$ cat config.mk
export PLATFORM = ihp-sg13g2
export DESIGN_NAME = execute_mem_sb_drain_ctrl
export DESIGN_NICKNAME = d
export VERILOG_FILES = /design/src/rtl/execute_mem_sb_drain_ctrl.sv
export SDC_FILE = /design/constraint.sdc
export NUM_CORES = 1
export LEC_CHECK = 0
export BUFFER_PORTS_ARGS = -buffer_cell sg13g2_buf_2
export CORE_MARGIN = 20
export CORE_UTILIZATION = 49
export CTS_CLUSTER_DIAMETER = 80
export DETAILED_ROUTE_END_ITERATION = 8
export PLACE_DENSITY_LB_ADDON = 0.3
export SLEW_MARGIN = 30
export SYNTH_ARGS = -nofsm -noshare
export SYNTH_HDL_FRONTEND = slang
export SYNTH_SLANG_ARGS = --single-unit
$ cat constraint.sdc
create_clock -name clk -period 2.4 [get_ports clk]
set_input_delay 0.12 -clock clk [delete_from_list [all_inputs] [get_ports clk]]
set_output_delay 0.12 -clock clk [all_outputs]
set_load 0.01 [all_outputs]
$ cat src/rtl/execute_mem_sb_drain_ctrl.sv
// Store buffer drain sequencer: writes committed head entries to the dcache or the uncached bus.
// Optional macro EXECUTE_MEM_SB_DRAIN_STALL_CNT_EN adds the stall_cnt output.
module execute_mem_sb_drain_ctrl #(
   parameter int DEPTH = 6,
   parameter int CNT_W = 3
) (
   input  logic             clk,
   input  logic             reset,
   input  logic             commit_store,
   input  logic             sb_clear,
   input  logic             sb_valid,
   input  logic [31:0]      sb_addr,
   input  logic [3:0]       sb_strb,
   input  logic [31:0]      sb_data,
   input  logic             sb_uncached,
   output logic             sb_wec,
   output logic             dc_req,
   output logic [31:0]      dc_addr,
   output logic [3:0]       dc_strb,
   output logic [31:0]      dc_data,
   input  logic             dc_ready,
   output logic             uc_awvalid,
   input  logic             uc_awready,
   output logic [31:0]      uc_addr,
   output logic [3:0]       uc_wstrb,
   output logic [31:0]      uc_wdata,
   input  logic             uc_bvalid,
   output logic             uc_bready,
   input  logic [1:0]       uc_bresp,
   output logic             err_valid,
   output logic [CNT_W-1:0] pending_cnt,
   output logic             busy,
`ifdef EXECUTE_MEM_SB_DRAIN_STALL_CNT_EN
   output logic [31:0]      stall_cnt,
`endif
   output logic [2:0]       dbg_state
);

   typedef enum logic [2:0] {
      IDLE   = 3'd0,
      C_REQ  = 3'd1,
      U_REQ  = 3'd2,
      U_RESP = 3'd3,
      POP    = 3'd4
   } state_t;

   state_t      state_q, state_d;
   logic        discard_q;
   logic [31:0] addr_q;
   logic [3:0]  strb_q;
   logic [31:0] data_q;
   logic        start_drain;
   logic        cnt_full;
   logic        cnt_inc;
   logic        cnt_dec;

   // Handshakes: a transfer happens on a cycle where valid and ready are both high;
   // once raised, a valid (dc_req, uc_awvalid) keeps its payload stable until that cycle,
   // except dc_req, which the dcache allows to be withdrawn when the buffer is cleared.
   assign start_drain = (state_q == IDLE) && !sb_clear && (pending_cnt != '0) && sb_valid;
   assign cnt_full    = (pending_cnt == CNT_W'(DEPTH));
   assign cnt_dec     = (state_q == POP);
   assign cnt_inc     = commit_store && (!cnt_full || cnt_dec);

   always_comb begin
      state_d = state_q;
      case (state_q)
         IDLE: begin
            if (start_drain)
               state_d = sb_uncached ? U_REQ : C_REQ;
         end
         C_REQ: begin
            if (sb_clear)
               state_d = IDLE;
            else if (dc_ready)
               state_d = POP;
         end
         U_REQ: begin
            if (uc_awready)
               state_d = U_RESP;
         end
         U_RESP: begin
            // A store flushed while on the bus still finishes its transfer but is not popped.
            if (uc_bvalid)
               state_d = (discard_q || sb_clear) ? IDLE : POP;
         end
         POP:     state_d = IDLE;
         default: state_d = IDLE;
      endcase
   end

   always_ff @(posedge clk or posedge reset) begin
      if (reset) begin
         state_q   <= IDLE;
         discard_q <= 1'b0;
      end else begin
         state_q <= state_d;
         if (state_d == IDLE)
            discard_q <= 1'b0;
         else if (sb_clear && (state_q == U_REQ || state_q == U_RESP))
            discard_q <= 1'b1;
      end
   end

   always_ff @(posedge clk or posedge reset) begin
      if (reset) begin
         addr_q <= '0;
         strb_q <= '0;
         data_q <= '0;
      end else if (start_drain) begin
         addr_q <= sb_addr;
         strb_q <= sb_strb;
         data_q <= sb_data;
      end
   end

   always_ff @(posedge clk or posedge reset) begin
      if (reset)
         pending_cnt <= '0;
      else if (sb_clear)
         pending_cnt <= '0;
      else if (cnt_inc && !cnt_dec)
         pending_cnt <= pending_cnt + CNT_W'(1);
      else if (!cnt_inc && cnt_dec)
         pending_cnt <= pending_cnt - CNT_W'(1);
   end

   always_ff @(posedge clk or posedge reset) begin
      if (reset)
         err_valid <= 1'b0;
      else
         err_valid <= (state_q == U_RESP) && uc_bvalid && (uc_bresp != 2'b00);
   end

`ifdef EXECUTE_MEM_SB_DRAIN_STALL_CNT_EN
   logic stall_now;
   assign stall_now = ((state_q == C_REQ) && !dc_ready) ||
                      (state_q == U_REQ) || (state_q == U_RESP);

   always_ff @(posedge clk or posedge reset) begin
      if (reset)
         stall_cnt <= '0;
      else if (stall_now && (stall_cnt != 32'hFFFF_FFFF))
         stall_cnt <= stall_cnt + 32'd1;
   end
`endif

   assign sb_wec     = (state_q == POP);
   assign dc_req     = (state_q == C_REQ);
   assign uc_awvalid = (state_q == U_REQ);
   assign uc_bready  = (state_q == U_RESP);
   assign busy       = (state_q != IDLE);
   assign dbg_state  = state_q;

   assign dc_addr  = {addr_q[31:2], 2'b00};
   assign dc_strb  = strb_q;
   assign dc_data  = data_q;
   assign uc_addr  = addr_q;
   assign uc_wstrb = strb_q;
   assign uc_wdata = data_q;

`ifndef SYNTHESIS
   // The ROB must never commit more stores than the buffer holds.
   commit_at_full: assert property (@(posedge clk) disable iff (reset)
      !(commit_store && !sb_clear && cnt_full && !cnt_dec));
`endif

endmodule

$ cat ihp-sg13g2_excerpts/config.mk
# From ihp-sg13g2/config.mk (excerpt)
# The design's config.mk overrides what is set with ?=.
export DONT_USE_CELLS += \
sg13g2_lgcp_1 \
sg13g2_sighold \
sg13g2_slgcp_1 \
sg13g2_dfrbp_2
export CORE_MARGIN ?= 17.5
export PLACE_DENSITY ?= 0.65
export MIN_ROUTING_LAYER    ?= Metal2
export MAX_ROUTING_LAYER    ?= Metal5
$ cat ihp-sg13g2_excerpts/tech.lef
# From ihp-sg13g2/lef/sg13g2_tech.lef (excerpt)
LAYER Metal1
  TYPE ROUTING ;
  DIRECTION HORIZONTAL ;
  PITCH 0.42 ;
  WIDTH 0.16 ;
END Metal1
LAYER Metal2
  TYPE ROUTING ;
  DIRECTION VERTICAL ;
  PITCH 0.48 ;
  WIDTH 0.20 ;
END Metal2
LAYER Metal3
  TYPE ROUTING ;
  DIRECTION HORIZONTAL ;
  PITCH 0.42 ;
  WIDTH 0.20 ;
END Metal3
LAYER Metal4
  TYPE ROUTING ;
  DIRECTION VERTICAL ;
  PITCH 0.48 ;
  WIDTH 0.20 ;
END Metal4
LAYER Metal5
  TYPE ROUTING ;
  DIRECTION HORIZONTAL ;
  PITCH 0.42 ;
  WIDTH 0.20 ;
END Metal5
# From ihp-sg13g2/lef/sg13g2_stdcell.lef (excerpt)
SITE CoreSite
  CLASS CORE ;
  SIZE 0.48 BY 3.78 ;
END CoreSite
$ cat ihp-sg13g2_excerpts/setRC.tcl
# From ihp-sg13g2/setRC.tcl (excerpt)
# kohm/um and pF/um, for estimates until the routed wires are extracted.
set_layer_rc -layer Metal2 -resistance 2.53519E-03 -capacitance 1.69121E-04
set_layer_rc -layer Metal3 -resistance 1.54329E-03 -capacitance 1.82832E-04
set_layer_rc -layer Metal4 -resistance 6.31424E-04 -capacitance 1.66454E-04
set_layer_rc -layer Metal5 -resistance 6.84051E-04 -capacitance 8.57431E-05
set_wire_rc -signal -resistance 2.07259E-03 -capacitance 1.73072E-04
set_wire_rc -clock -resistance 2.48603E-03 -capacitance 1.44812E-04
$ cat ihp-sg13g2_excerpts/cells.lib
/* Excerpt of the cell library that the flow read, with its values unchanged. Cells: for some kinds
   of gate, the type with the most total area after synthesis of run 1. Some cells of the worst
   setup path after synthesis of run 1 are included. Delay tables are given for some arcs of that
   path. Further tables are examples, with their first few index points only. Everything else is
   left out. */
/* ihp-sg13g2/lib/sg13g2_stdcell_typ_1p20V_25C.lib */
library (sg13g2_stdcell_typ_1p20V_25C) {
  delay_model : table_lookup;
  capacitive_load_unit (1,pf);
  leakage_power_unit : "1pW";
  time_unit : "1ns";
  voltage_unit : "1V";
  nom_temperature : 25;
  nom_voltage : 1.2;
  operating_conditions (sg13g2_stdcell_typ_1p20V_25C) {
    process : 1;
    temperature : 25;
    voltage : 1.2;
  }
  power_lut_template (POWER_7x7ds1) {
    variable_1 : input_transition_time;
    variable_2 : total_output_net_capacitance;
  }
  lu_table_template (TIMING_DELAY_7x7ds1) {
    variable_1 : input_net_transition;
    variable_2 : total_output_net_capacitance;
  }
  power_lut_template (passive_POWER_7x1ds1) {
    variable_1 : input_transition_time;
  }
  cell (sg13g2_buf_1) {
    area : 7.2576;
    cell_leakage_power : 110.317;
    pin (X) {
      direction : "output";
      function : "A";
      max_capacitance : 0.3;
    }
    pin (A) {
      direction : "input";
      capacitance : 0.00226339;
    }
  }
  cell (sg13g2_buf_8) {
    area : 23.5872;
    pin (X) {
      direction : "output";
      function : "A";
      max_capacitance : 2.4;
      timing () {
        related_pin : "A";
        timing_sense : positive_unate;
        timing_type : combinational;
        cell_rise (TIMING_DELAY_7x7ds1) {
          index_1 ("0.0186, 0.0966, 0.174, 0.3294, 0.6408, 1.263, 2.5074");
          index_2 ("0.001, 0.1872, 0.312, 0.5184, 0.864, 1.44, 2.4");
          values ( \
            "0.0558704, 0.128711, 0.172578, 0.244419, 0.365035, 0.565099, 0.898737", \
            "0.0936785, 0.167695, 0.211413, 0.283443, 0.403843, 0.604508, 0.938082", \
            "0.118276, 0.194256, 0.23788, 0.309986, 0.430223, 0.630608, 0.964049", \
            "0.153844, 0.234287, 0.277558, 0.348997, 0.468887, 0.668695, 1.00243", \
            "0.202884, 0.292883, 0.335451, 0.406911, 0.526009, 0.725633, 1.05896", \
            "0.269509, 0.377137, 0.419155, 0.489546, 0.608051, 0.806617, 1.13888", \
            "0.359444, 0.487487, 0.536873, 0.606497, 0.725066, 0.923544, 1.25452" \
          );
        }
      }
    }
    pin (A) {
      direction : "input";
      capacitance : 0.00856578;
    }
  }
  cell (sg13g2_dfrbpq_1) {
    area : 48.9888;
    cell_leakage_power : 510.516;
    pin (Q) {
      direction : "output";
      function : "IQ";
      max_capacitance : 0.3;
    }
    pin (CLK) {
      direction : "input";
      capacitance : 0.00276968;
      internal_power () {
        rise_power (passive_POWER_7x1ds1) {
          index_1 ("0.0186, 0.0966, 0.174");
          values ( \
            "0.0110468, 0.0106605, 0.0106869" \
          );
        }
      }
    }
    pin (D) {
      direction : "input";
      capacitance : 0.00141962;
    }
    pin (RESET_B) {
      direction : "input";
      capacitance : 0.00508666;
    }
    ff (IQ,IQN) {
      clear : "RESET_B'";
      clocked_on : "CLK";
      next_state : "D";
    }
  }
  cell (sg13g2_mux2_1) {
    area : 18.144;
    cell_leakage_power : 246.339;
    pin (X) {
      direction : "output";
      function : "(!S*A0)+(S*A1)";
      max_capacitance : 0.3;
      internal_power () {
        related_pin : "S";
        rise_power (POWER_7x7ds1) {
          index_1 ("0.0186, 0.0966, 0.174");
          index_2 ("0.001, 0.0234");
          values ( \
            "0.00907677, 0.00945737", \
            "0.00898543, 0.00934673", \
            "0.00895423, 0.00924473" \
          );
        }
      }
    }
    pin (A0) {
      direction : "input";
      capacitance : 0.00278055;
    }
    pin (A1) {
      direction : "input";
      capacitance : 0.00288461;
    }
    pin (S) {
      direction : "input";
      capacitance : 0.00505031;
    }
  }
  cell (sg13g2_nor2_1) {
    area : 7.2576;
    cell_leakage_power : 82.9235;
    pin (Y) {
      direction : "output";
      function : "!(A+B)";
      max_capacitance : 0.3;
    }
    pin (A) {
      direction : "input";
      capacitance : 0.00304068;
    }
    pin (B) {
      direction : "input";
      capacitance : 0.00291906;
    }
  }
  cell (sg13g2_nor4_2) {
    area : 21.7728;
    pin (Y) {
      direction : "output";
      function : "!(A+B+C+D)";
      max_capacitance : 0.6;
      timing () {
        related_pin : "B";
        timing_sense : negative_unate;
        timing_type : combinational;
        cell_rise (TIMING_DELAY_7x7ds1) {
          index_1 ("0.0186, 0.0966, 0.174, 0.3294, 0.6408, 1.263, 2.5074");
          index_2 ("0.001, 0.0468, 0.078, 0.1296, 0.216, 0.36, 0.6");
          values ( \
            "0.106402, 0.381209, 0.565723, 0.870422, 1.38039, 2.23012, 3.64633", \
            "0.131772, 0.407908, 0.592791, 0.898184, 1.40872, 2.25888, 3.6756", \
            "0.148284, 0.429142, 0.614416, 0.91995, 1.43094, 2.28123, 3.69725", \
            "0.171035, 0.469407, 0.655678, 0.961455, 1.47611, 2.32276, 3.73989", \
            "0.198486, 0.541047, 0.735455, 1.04524, 1.55715, 2.40812, 3.82583", \
            "0.229612, 0.652975, 0.869757, 1.19948, 1.724, 2.5772, 3.99471", \
            "0.283305, 0.82364, 1.08197, 1.45514, 2.02385, 2.90841, 4.33699" \
          );
        }
      }
    }
    pin (A) {
      direction : "input";
      capacitance : 0.00575888;
    }
    pin (B) {
      direction : "input";
      capacitance : 0.00571716;
    }
    pin (C) {
      direction : "input";
      capacitance : 0.00567206;
    }
    pin (D) {
      direction : "input";
      capacitance : 0.00553397;
    }
  }
}
; ---- Use of the excerpt's cells after synthesis of run 1
[synth_cell_usage]
columns = lib_cell, n, total_area_um2
row1 = dfrbpq_1, 76, 3723.1
row2 = mux2_1, 72, 1306.4
row3 = buf_1, 70, 508.0
row4 = buf_8, 8, 188.7
row5 = nor2_1, 9, 65.3
row6 = nor4_2, 1, 21.8
row7 = other types (18), 45, 480.7
row8 = total, 281, 6294.0

; ---- Cell delays on the worst setup path before layout of run 1
; Ideal clock, no wire load.
[synth_path_start]
kind = register to register
launch_clock_arrival_ns = 0.0000
[synth_path_arcs]
columns = lib_cell, pins, edge_in_out, input_transition_ns, fanout, load_cap_pF, cell_delay_ns
row1 = dfrbpq_1, CLK -> Q, rise -> fall, 0.0000, 2, 0.0184, 0.1879
row2 = buf_8, A -> X, fall -> fall, 0.0644, 10, 0.0300, 0.0952
row3 = nor4_2, B -> Y, fall -> rise, 0.0282, 2, 0.0057, 0.1376
row4 = and3_1, C -> X, rise -> rise, 0.1130, 1, 0.0087, 0.1627
row5 = buf_8, A -> X, rise -> rise, 0.0545, 6, 0.0609, 0.0969
row6 = buf_16, A -> X, rise -> rise, 0.0446, 10, 0.0611, 0.0805
row7 = buf_16, A -> X, rise -> rise, 0.0301, 10, 0.0510, 0.0715
row8 = mux2_1, S -> X, rise -> fall, 0.0271, 1, 0.0014, 0.1435
[synth_capture]
arrival_time_ns = 0.9758
required_ns = 2.2781
slack_ns = 1.3024

==> impl_metrics.tcl, run 1 <==
set metrics [dict create \
    setup_ws_ns 0.907 \
    clkLatencyLatePin_ns 0.33 \
    hold_depth 3 \
    antenna_left 0 \
    crit_required_ns 2.61 \
    fp.dieArea_um2 23500 \
    routed_wl_um 18200 \
    antenna_found_initial 0 \
    violations "max-fanout violations" \
    io_buffers 224 \
    cts_setup_buffers 0 \
    antennaDiodeCount 0 \
    placed_area_um2 7740 \
    drt_iter0_drc 122 \
    end_kind "register" \
    floorplan.initialDensity 0.509 \
    fin_crit_ns 1.49 \
    fin_skew_ns 0.00431 \
    grt_pass1_wl_um 26200 \
    cts.sinks 76 \
    stdcell_area_um2 9350 \
    place_hpwl_um 12500 \
    hold_path_class "in -> reg" \
    max_slew.worst_pin.slew_ns 0.242 \
    taps 0 \
    fillCellCount 469 \
    syn_area_per_cell_um2 22.4 \
    setup_viol 0 \
    peakVddDrop_mv 6.57 \
    cts_tree "done" \
    hold_ws_ns 0.0300 \
    grt_pass1_vias 3133 \
    cp-start-kind "register" \
    placementRows 29 \
    wl_per_cell_um 33.3 \
    critical_path_class "reg -> reg" \
    gp_congestion 0.604 \
    power_density_nw_per_um2 590 \
    critPathMaxFanout 8 \
    reg2reg_depth 5 \
    grtUsageTotal 0.104 \
    grt-ovfl-total 0 \
    ys_seq_area_frac 0.592 \
    drive_gt1_frac 0.444 \
    syn_inst 281 \
    detail_route.first_pass.iterations 4 \
    cap_violations 0 \
    core_um2 12400 \
    final_cell_mix "buf_2, dfrbpq_1, dlygate4sd3_1" \
    tns_ns 0 \
    cts_root_buffer "buf_4" \
    clk_pin_slew_worst_paths_ns 0.03 \
    grt_max_degree 17 \
    max-slew-margin-rel 0.903 \
    io_pins 227 \
    synth_area_um2 6290 \
    timing.fmax_mhz 670 \
    die_w_um 153 \
    vias 2921 \
    numCtsBuffers 17 \
    routed_via_density 5.34 \
    yosysWarnings 1 \
    clockBufferDepth 2 \
    ys_types 24 \
    final_max_slew_viol_count 0 \
    fp.dieH_um 153 \
    run_status "finished, violations left" \
    min_period_over_period 0.622 \
    cts-htree-levels 4 \
    fin_nets 624 \
    syn_to_final_growth_pct 48.5 \
    arrival_ns 1.71 \
    place_ws_ns 0.902 \
    final_util 0.756 \
    final_hold_viol_count 0 \
    rsz0062_at_grt "false" \
    cts_resized 0 \
    final_common_cell "buf_2" \
    ys_seq_elements 76 \
    p_leak_nw 287 \
    drv_fanout 1 \
    post-route-drc-count 0 \
]
critical path, cell delays in order, from the launching register on:
cell and delay, ns:
dfrbpq_1 0.22, nor4_2 0.19, and3_1 0.25, buf_1 0.23, buf_1 0.26, mux2_1 0.22
worst paths after layout:
| kind | startpoint | endpoint | slack, ns |
|---|---|---|---|
| max in group asynchronous | reset | uc_addr[23] | 1.60 |
| min reg2reg | discard_q | discard_q | 0.29 |
| max | dbg_state[0] | uc_addr[23] | 0.91 |
| min in group asynchronous | reset | uc_addr[12] | 0.09 |
| max reg2reg | dbg_state[0] | uc_addr[23] | 0.91 |
| min | uc_bvalid | err_valid | 0.03 |
cells by family (layout without fill, tap and decap cells):
kind of cell	Yosys count	after routing	synth area share
buffers and inverters	85	350	0.129
DFF	76	76	0.592
muxes	72	72	0.208
and+or+nand+nor	34	34	0.0493
AOI/OAI and AO/OA	13	13	0.0210
other	1	2	0.00115
stage by stage:
step | cells | total power (W)
6_report | 547 | 0.00552
5_1_grt | 547 | 0.00576
4_1_cts | 547 | 0.00546
3_5_place_dp | 453 | 0.00455
3_3_place_gp | 453 | 0.00450
2_1_floorplan | 282 | 0.00371
cell usage after synthesis:
master    number  area [um2]
buf_8          8         189
a22oi_1        3        32.5
buf_16         2        90.7
or2_1          1        9.07
mux2_1        72        1310
nor4_1         1        10.9
a21oi_1        4        36.3
nand3_1        2        18.1
o21ai_1        4        36.3
nor2b_1        4        36.3
tielo          1        7.26
and2_1         3        27.2
buf_1         70         508
nor4_2         1        21.8
inv_1          5        27.2
a21o_1         1        12.7
or3_1          2        25.4
nor3_1         3        27.2
nor2_1         9        65.3
nand2b_1       3        27.2
a221oi_1       1        14.5
dfrbpq_1      76        3720
and3_1         1        12.7
nand2_1        4        29.0
sequential cells by signal, indices dropped and copies added (netlist names):
signal and flops:
dc_strb 4, discard_q 1, pending_cnt 3, err_valid 1, uc_addr 32, dc_data 32, dbg_state 3
routing by layer:
metal | global-route usage | vias up | wire [um]
Metal5 | 0 | - | 0
Metal4 | 0.00408 | 0 | 380
Metal3 | 0.158 | 54 | 7990
Metal2 | 0.265 | 1397 | 9830
Metal1 | - | 1470 | -
where the power goes:
part | internal (W) | total (W) | switching [W]
clock | 0.000507 | 0.000836 | 0.000329
combinational | 0.00101 | 0.00185 | 0.000842
sequential | 0.00252 | 0.00283 | 0.000315
total | 0.00403 | 0.00552 | 0.00149
final cells by class:
type                       instances  area, um2  area share
multi-input combinational        119       1750       0.187
inverter                           5       27.2     0.00291
clock buffer                      17        392      0.0419
timing repair buffer             324       3420       0.366
clock inverter                     4       21.8     0.00233
sequential                        76       3720       0.398
tie                                2       14.5     0.00155
repair_timing:
action | in CTS | in global routing
hold buffers | 73 | 0
endpoints found under the setup margin | 0 | 0
hold endpoints to repair | 71 | 0
(Power assumes the default switching activity.)
==> inputs of run 2 (changes only) <==
Settings changed: CORE_UTILIZATION 49 to 45.
Clock period 2.4 ns to 1.5 ns, I/O delays scaled along.
==> impl_metrics.tcl, run 2 (synthesis results as in run 1) <==
set metrics [dict create \
    run_status "finished, violations left" \
    violations "max-fanout violations" \
    timing.fmax_mhz 800 \
    routed_via_density 5.33 \
    vias 2940 \
    rsz0062_at_grt "false" \
    max-slew-margin-rel 0.903 \
    crit_required_ns 1.71 \
    die_w_um 158 \
    cts.sinks 76 \
    final_common_cell "buf_2" \
    grt_pass1_wl_um 24700 \
    fin_nets 629 \
    placed_cells 456 \
    final_cell_count_no_fill 552 \
    placed_area_um2 7780 \
    place_hpwl_um 12500 \
    cts-htree-levels 4 \
    hold_path_class "in -> reg" \
    numCtsBuffers 17 \
    post-route-drc-count 0 \
    final_max_slew_viol_count 0 \
    antennaDiodeCount 0 \
    max_slew.worst_pin.slew_ns 0.244 \
    cap_violations 0 \
    fin_crit_ns 1.25 \
    grt-ovfl-total 0 \
    clockBufferDepth 2 \
    taps 0 \
    critical_path.max_stage_delay_ns 0.23 \
    gp_congestion 0.586 \
    p_leak_nw 345 \
    clkLatencyLatePin_ns 0.33 \
    grt_max_degree 17 \
    min_period_over_period 0.833 \
    final_hold_viol_count 0 \
    fp.dieArea_um2 25000 \
    cp-start-kind "register" \
    peakVddDrop_mv 17.9 \
    fp.dieH_um 158 \
    cts_setup_buffers 0 \
    grtUsageTotal 0.0924 \
    worst-path-buf-inv 2 \
    setup_viol 0 \
    wl_per_cell_um 32.2 \
    io_buffers 224 \
    core_um2 13400 \
    routed_wl_um 17800 \
    final_cell_mix "buf_2, dfrbpq_1, dlygate4sd3_1" \
    drive_gt1_frac 0.447 \
    cp_top_family "buffers and inverters" \
    fin_skew_ns 0.00738 \
    cts_tree "done" \
    cts_root_buffer "buf_4" \
    floorplan.initialDensity 0.470 \
    end_kind "register" \
    antenna_left 0 \
    io_pins 227 \
    clk_pin_slew_worst_paths_ns 0.03 \
    cp_cell_sequence "nor4_2 > and3_1 > buf_4 > buf_1 > mux2_1" \
    grt_pass1_vias 3163 \
    cts_hold_buf 74 \
    syn_to_final_growth_pct 49.7 \
    stdcell_area_um2 9420 \
    tns_ns 0 \
    drt_iter0_drc 147 \
    critical_path_class "reg -> reg" \
    power_density_nw_per_um2 937 \
    detail_route.first_pass.iterations 4 \
    cts_resized 0 \
    antenna_found_initial 0 \
    arrival_ns 1.46 \
    drv_fanout 1 \
    placementRows 30 \
    critPathMaxFanout 8 \
    slowest_stage "buf_1" \
]
==> run 2: per-layer routing <==
metal	vias to the layer above	GRT usage	wire length, um
Metal2	1408	0.239	9690
Metal5	-	0	0
Metal1	1492	-	-
Metal3	40	0.141	7860
Metal4	0	0.00111	213
==> run 2: final cells by class <==
| type | count | area (um2) |
|---|---|---|
| clock buffers | 17 | 392 |
| clock inverters | 4 | 21.8 |
| fillers | 560 | 3970 |
| inverters | 5 | 29.0 |
| multi-input cells | 119 | 1750 |
| flip-flops and latches | 76 | 3720 |
| tie cells | 2 | 14.5 |
| repair buffers | 329 | 3490 |
==> run 2: final timing paths <==
path / endpoint / depth (start not counted) / slack [ns] / start
worst max-delay path: dc_data[10] / 5 / 0.25 / dbg_state[0]
worst min-delay path: dbg_state[2] / 4 / 0.02 / dc_ready
worst max register to register: dc_data[10] / 5 / 0.25 / dbg_state[0]
worst min register to register: discard_q / 2 / 0.30 / discard_q
max in group asynchronous: uc_addr[16] / 5 / 0.62 / reset
min in group asynchronous: uc_addr[7] / 3 / 0.40 / reset
==> run 2: power by group <==
| group | switching, W | internal [W] | total (W) |
|---|---|---|---|
| logic | 0.00135 | 0.00162 | 0.00298 |
| clock network | 0.000521 | 0.000810 | 0.00133 |
| registers | 0.000497 | 0.00403 | 0.00452 |
| total | 0.00237 | 0.00646 | 0.00883 |
==> run 2: per-stage QoR <==
step                      power, W   util  setup WS [ns]  hold slack [ns]
final                      0.00883  0.704          0.250           0.0168
after global routing       0.00918  0.704          0.193          0.00817
after CTS                  0.00874  0.702          0.274          0.00152
after detailed placement   0.00728  0.581          0.288            0.234
after global placement     0.00721  0.581          0.337            0.231
after floorplan            0.00593      -          0.402            0.156
==> run 2: worst reg2reg max path, stage delays in order, from the launching register on <==
cell and delay [ns]:
dfrbpq_1 0.22, nor4_2 0.17, and3_1 0.17, buf_4 0.12, buf_1 0.23, mux2_1 0.23
==> inputs of run 3 (changes only) <==
Settings changed: ABC_AREA set to 1, CORE_UTILIZATION 45 to 41.
Clock period 1.5 ns to 1.1 ns, I/O delays scaled along.
==> impl_metrics.tcl, run 3 <==
set metrics [dict create \
    cp_top_family "simple AND/OR/NAND/NOR gates" \
    hold_path_class "in -> reg" \
    place_hpwl_um 12900 \
    critPathMaxFanout 8 \
    cp-start-kind "register" \
    rsz0062_at_grt "true" \
    final_hold_viol_count 0 \
    cts_tree "done" \
    drv_fanout 1 \
    reg2reg_depth 7 \
    numCtsBuffers 17 \
    floorplan.initialDensity 0.433 \
    final_common_cell "buf_2" \
    yosysTopAreaCellShare 0.597 \
    crit_required_ns 1.31 \
    clk_pin_slew_worst_paths_ns 0.03 \
    synth_area_leaders "dfrbpq_1, mux2_1, buf_1" \
    ys_seq_elements 76 \
    end_kind "register" \
    final_util 0.679 \
    setup_ws_ns 0.0227 \
    metal3WireLength_um 7460 \
    synth_area_um2 6240 \
    final_cell_mix "buf_2, dlygate4sd3_1, dfrbpq_1" \
    die_w_um 163 \
    grt_max_degree 17 \
    wl_per_cell_um 31.3 \
    fp.dieArea_um2 26700 \
    cts.sinks 76 \
    r2r_setup_slack_ns 0.02 \
    worst-path-buf-inv 2 \
    fp.dieH_um 163 \
    antenna_found_initial 0 \
    synth_top_area_cell "dfrbpq_1" \
    core_um2 14400 \
    power_density_nw_per_um2 1290 \
    syn_to_final_growth_pct 56.7 \
    antennaDiodeCount 0 \
    reg2reg_to "uc_addr[14]" \
    io_buffers 224 \
    synth_commonest_cells "dfrbpq_1, buf_1, mux2_1" \
    hold_ws_ns 0.0789 \
    post-route-drc-count 0 \
    synth_flop_cell "dfrbpq_1" \
    clockBufferDepth 2 \
    fin_crit_ns 1.08 \
    routed_wl_um 17900 \
    fin_nets 650 \
    grt-ovfl-total 0 \
    cpMostUsedCell "buf_8" \
    p_leak_nw 397 \
    timing.fmax_mhz 928 \
    syn_area_per_cell_um2 21.9 \
    taps 0 \
    max-slew-margin-rel 0.907 \
    routed_via_density 5.12 \
    io_pins 227 \
    ys_types 23 \
    run_status "finished, violations left" \
    p_total_w 0.0126 \
    vias 2932 \
    syn_inst 285 \
    drt-metal2-wl_um 10100 \
    cts_root_buffer "buf_4" \
    gp_congestion 0.569 \
    cts-htree-levels 4 \
    cp_cell_sequence "nor2_2 > nand2b_2 > nor3_2 > and2_2 > buf_8 > buf_8 > mux2_2" \
    place_ws_ns -0.0443 \
    setup_viol 0 \
    yosys.cell_count.top_type "dfrbpq_1" \
    grt_pass1_vias 3158 \
    final_max_slew_viol_count 0 \
    worstReg2RegStart "dbg_state[0]" \
    fin_skew_ns 0.00460 \
    cap_violations 0 \
    wl_metal4_um 398 \
    max_slew.worst_pin.slew_ns 0.233 \
    ys_seq_area_frac 0.597 \
    arrival_ns 1.29 \
    grt_pass1_wl_um 25200 \
    slowest_stage "dfrbpq_2" \
    critical_path.max_stage_delay_ns 0.19 \
    yosysWarnings 1 \
    worstSetupPathDepth 7 \
    drive_gt1_frac 0.487 \
    cp-endpoint "uc_addr[14]" \
    peakVddDrop_mv 18.4 \
    drt_iter0_drc 104 \
    placementRows 31 \
    clkLatencyLatePin_ns 0.33 \
    grtUsageTotal 0.0876 \
    antenna_left 0 \
    min_period_over_period 0.979 \
    critical_path_class "reg -> reg" \
    crit_start "dbg_state[0]" \
    detail_route.first_pass.iterations 4 \
    violations "max-fanout violations" \
]
==> run 3: changes by cell type in the layout (fill, tap and decap cells not counted), sizes merged, moves of 4 or more <==
cell   previous run  this run
nand3             2         6
nand2             4        12
inv               9        17
buf             271       283
==> run 3: final cells by class <==
| cell class | count | area (um2) |
|---|---|---|
| clock buffer | 17 | 392 |
| clock inverter | 4 | 21.8 |
| fill | 626 | 4620 |
| inverter | 13 | 74.4 |
| multi-input combinational | 119 | 1740 |
| sequential | 76 | 3720 |
| tie | 2 | 14.5 |
| timing repair buffer | 342 | 3810 |
==> run 3: what timing repair did <==
| item | CTS | global route |
|---|---|---|
| setup endpoints to repair | 46 | 61 |
| setup buffers | 0 | 3 |
| hold endpoints to repair | 74 | 0 |
| hold buffers | 76 | 0 |
| pin swaps | 1 | 1 |
| gates resized for setup | 8 | 20 |
==> run 3: routing by layer <==
layer	up-vias	global-route usage	share of wire
Metal2	1355	0.234	0.56
Metal3	63	0.128	0.42
Metal1	1514	-	-
Metal4	0	0	0.022
Metal5	-	0	0
==> run 3: cells by family after synthesis <==
| family | synth area share |
|---|---|
| AO/OA/AOI/OAI | 0.0145 |
| XOR/XNOR | 0.00233 |
| buffers and inverters | 0.128 |
| flip-flops | 0.597 |
| multiplexers | 0.203 |
| other | 0.00116 |
| AND/OR/NAND/NOR | 0.0544 |
==> run 3: where the power goes <==
| part | switching [W] | internal (W) | total, W |
|---|---|---|---|
| sequential | 0.000671 | 0.00555 | 0.00623 |
| clock | 0.000731 | 0.00111 | 0.00184 |
| combinational | 0.00201 | 0.00255 | 0.00456 |
==> run 3: through the flow <==
step	cells	setup TNS (ns)	area, um2
2_1_floorplan	286	0	6250
3_3_place_gp	473	0	7920
3_5_place_dp	473	-1.00	7920
4_1_cts	570	0	9600
5_1_grt	573	-0.612	9780
6_report	573	0	9780
==> run 3: worst min-delay path, stage by stage <==
cell and delay [ns]:
buf_2 0.06, inv_1 0.04, nor3_2 0.04, buf_1 0.06
nand3_1 0.04, nand2_1 0.06
==> run 3: worst min path at each step <==
stage,to,startpoint,cells after the start
final,dbg_state[1],sb_valid,6
after detailed placement,err_valid,uc_bresp[1],3
after CTS,dbg_state[1],sb_valid,6
after global routing,dbg_state[1],sb_valid,6
after global placement,err_valid,uc_bresp[1],3
after floorplan,dbg_state[2],sb_clear,1
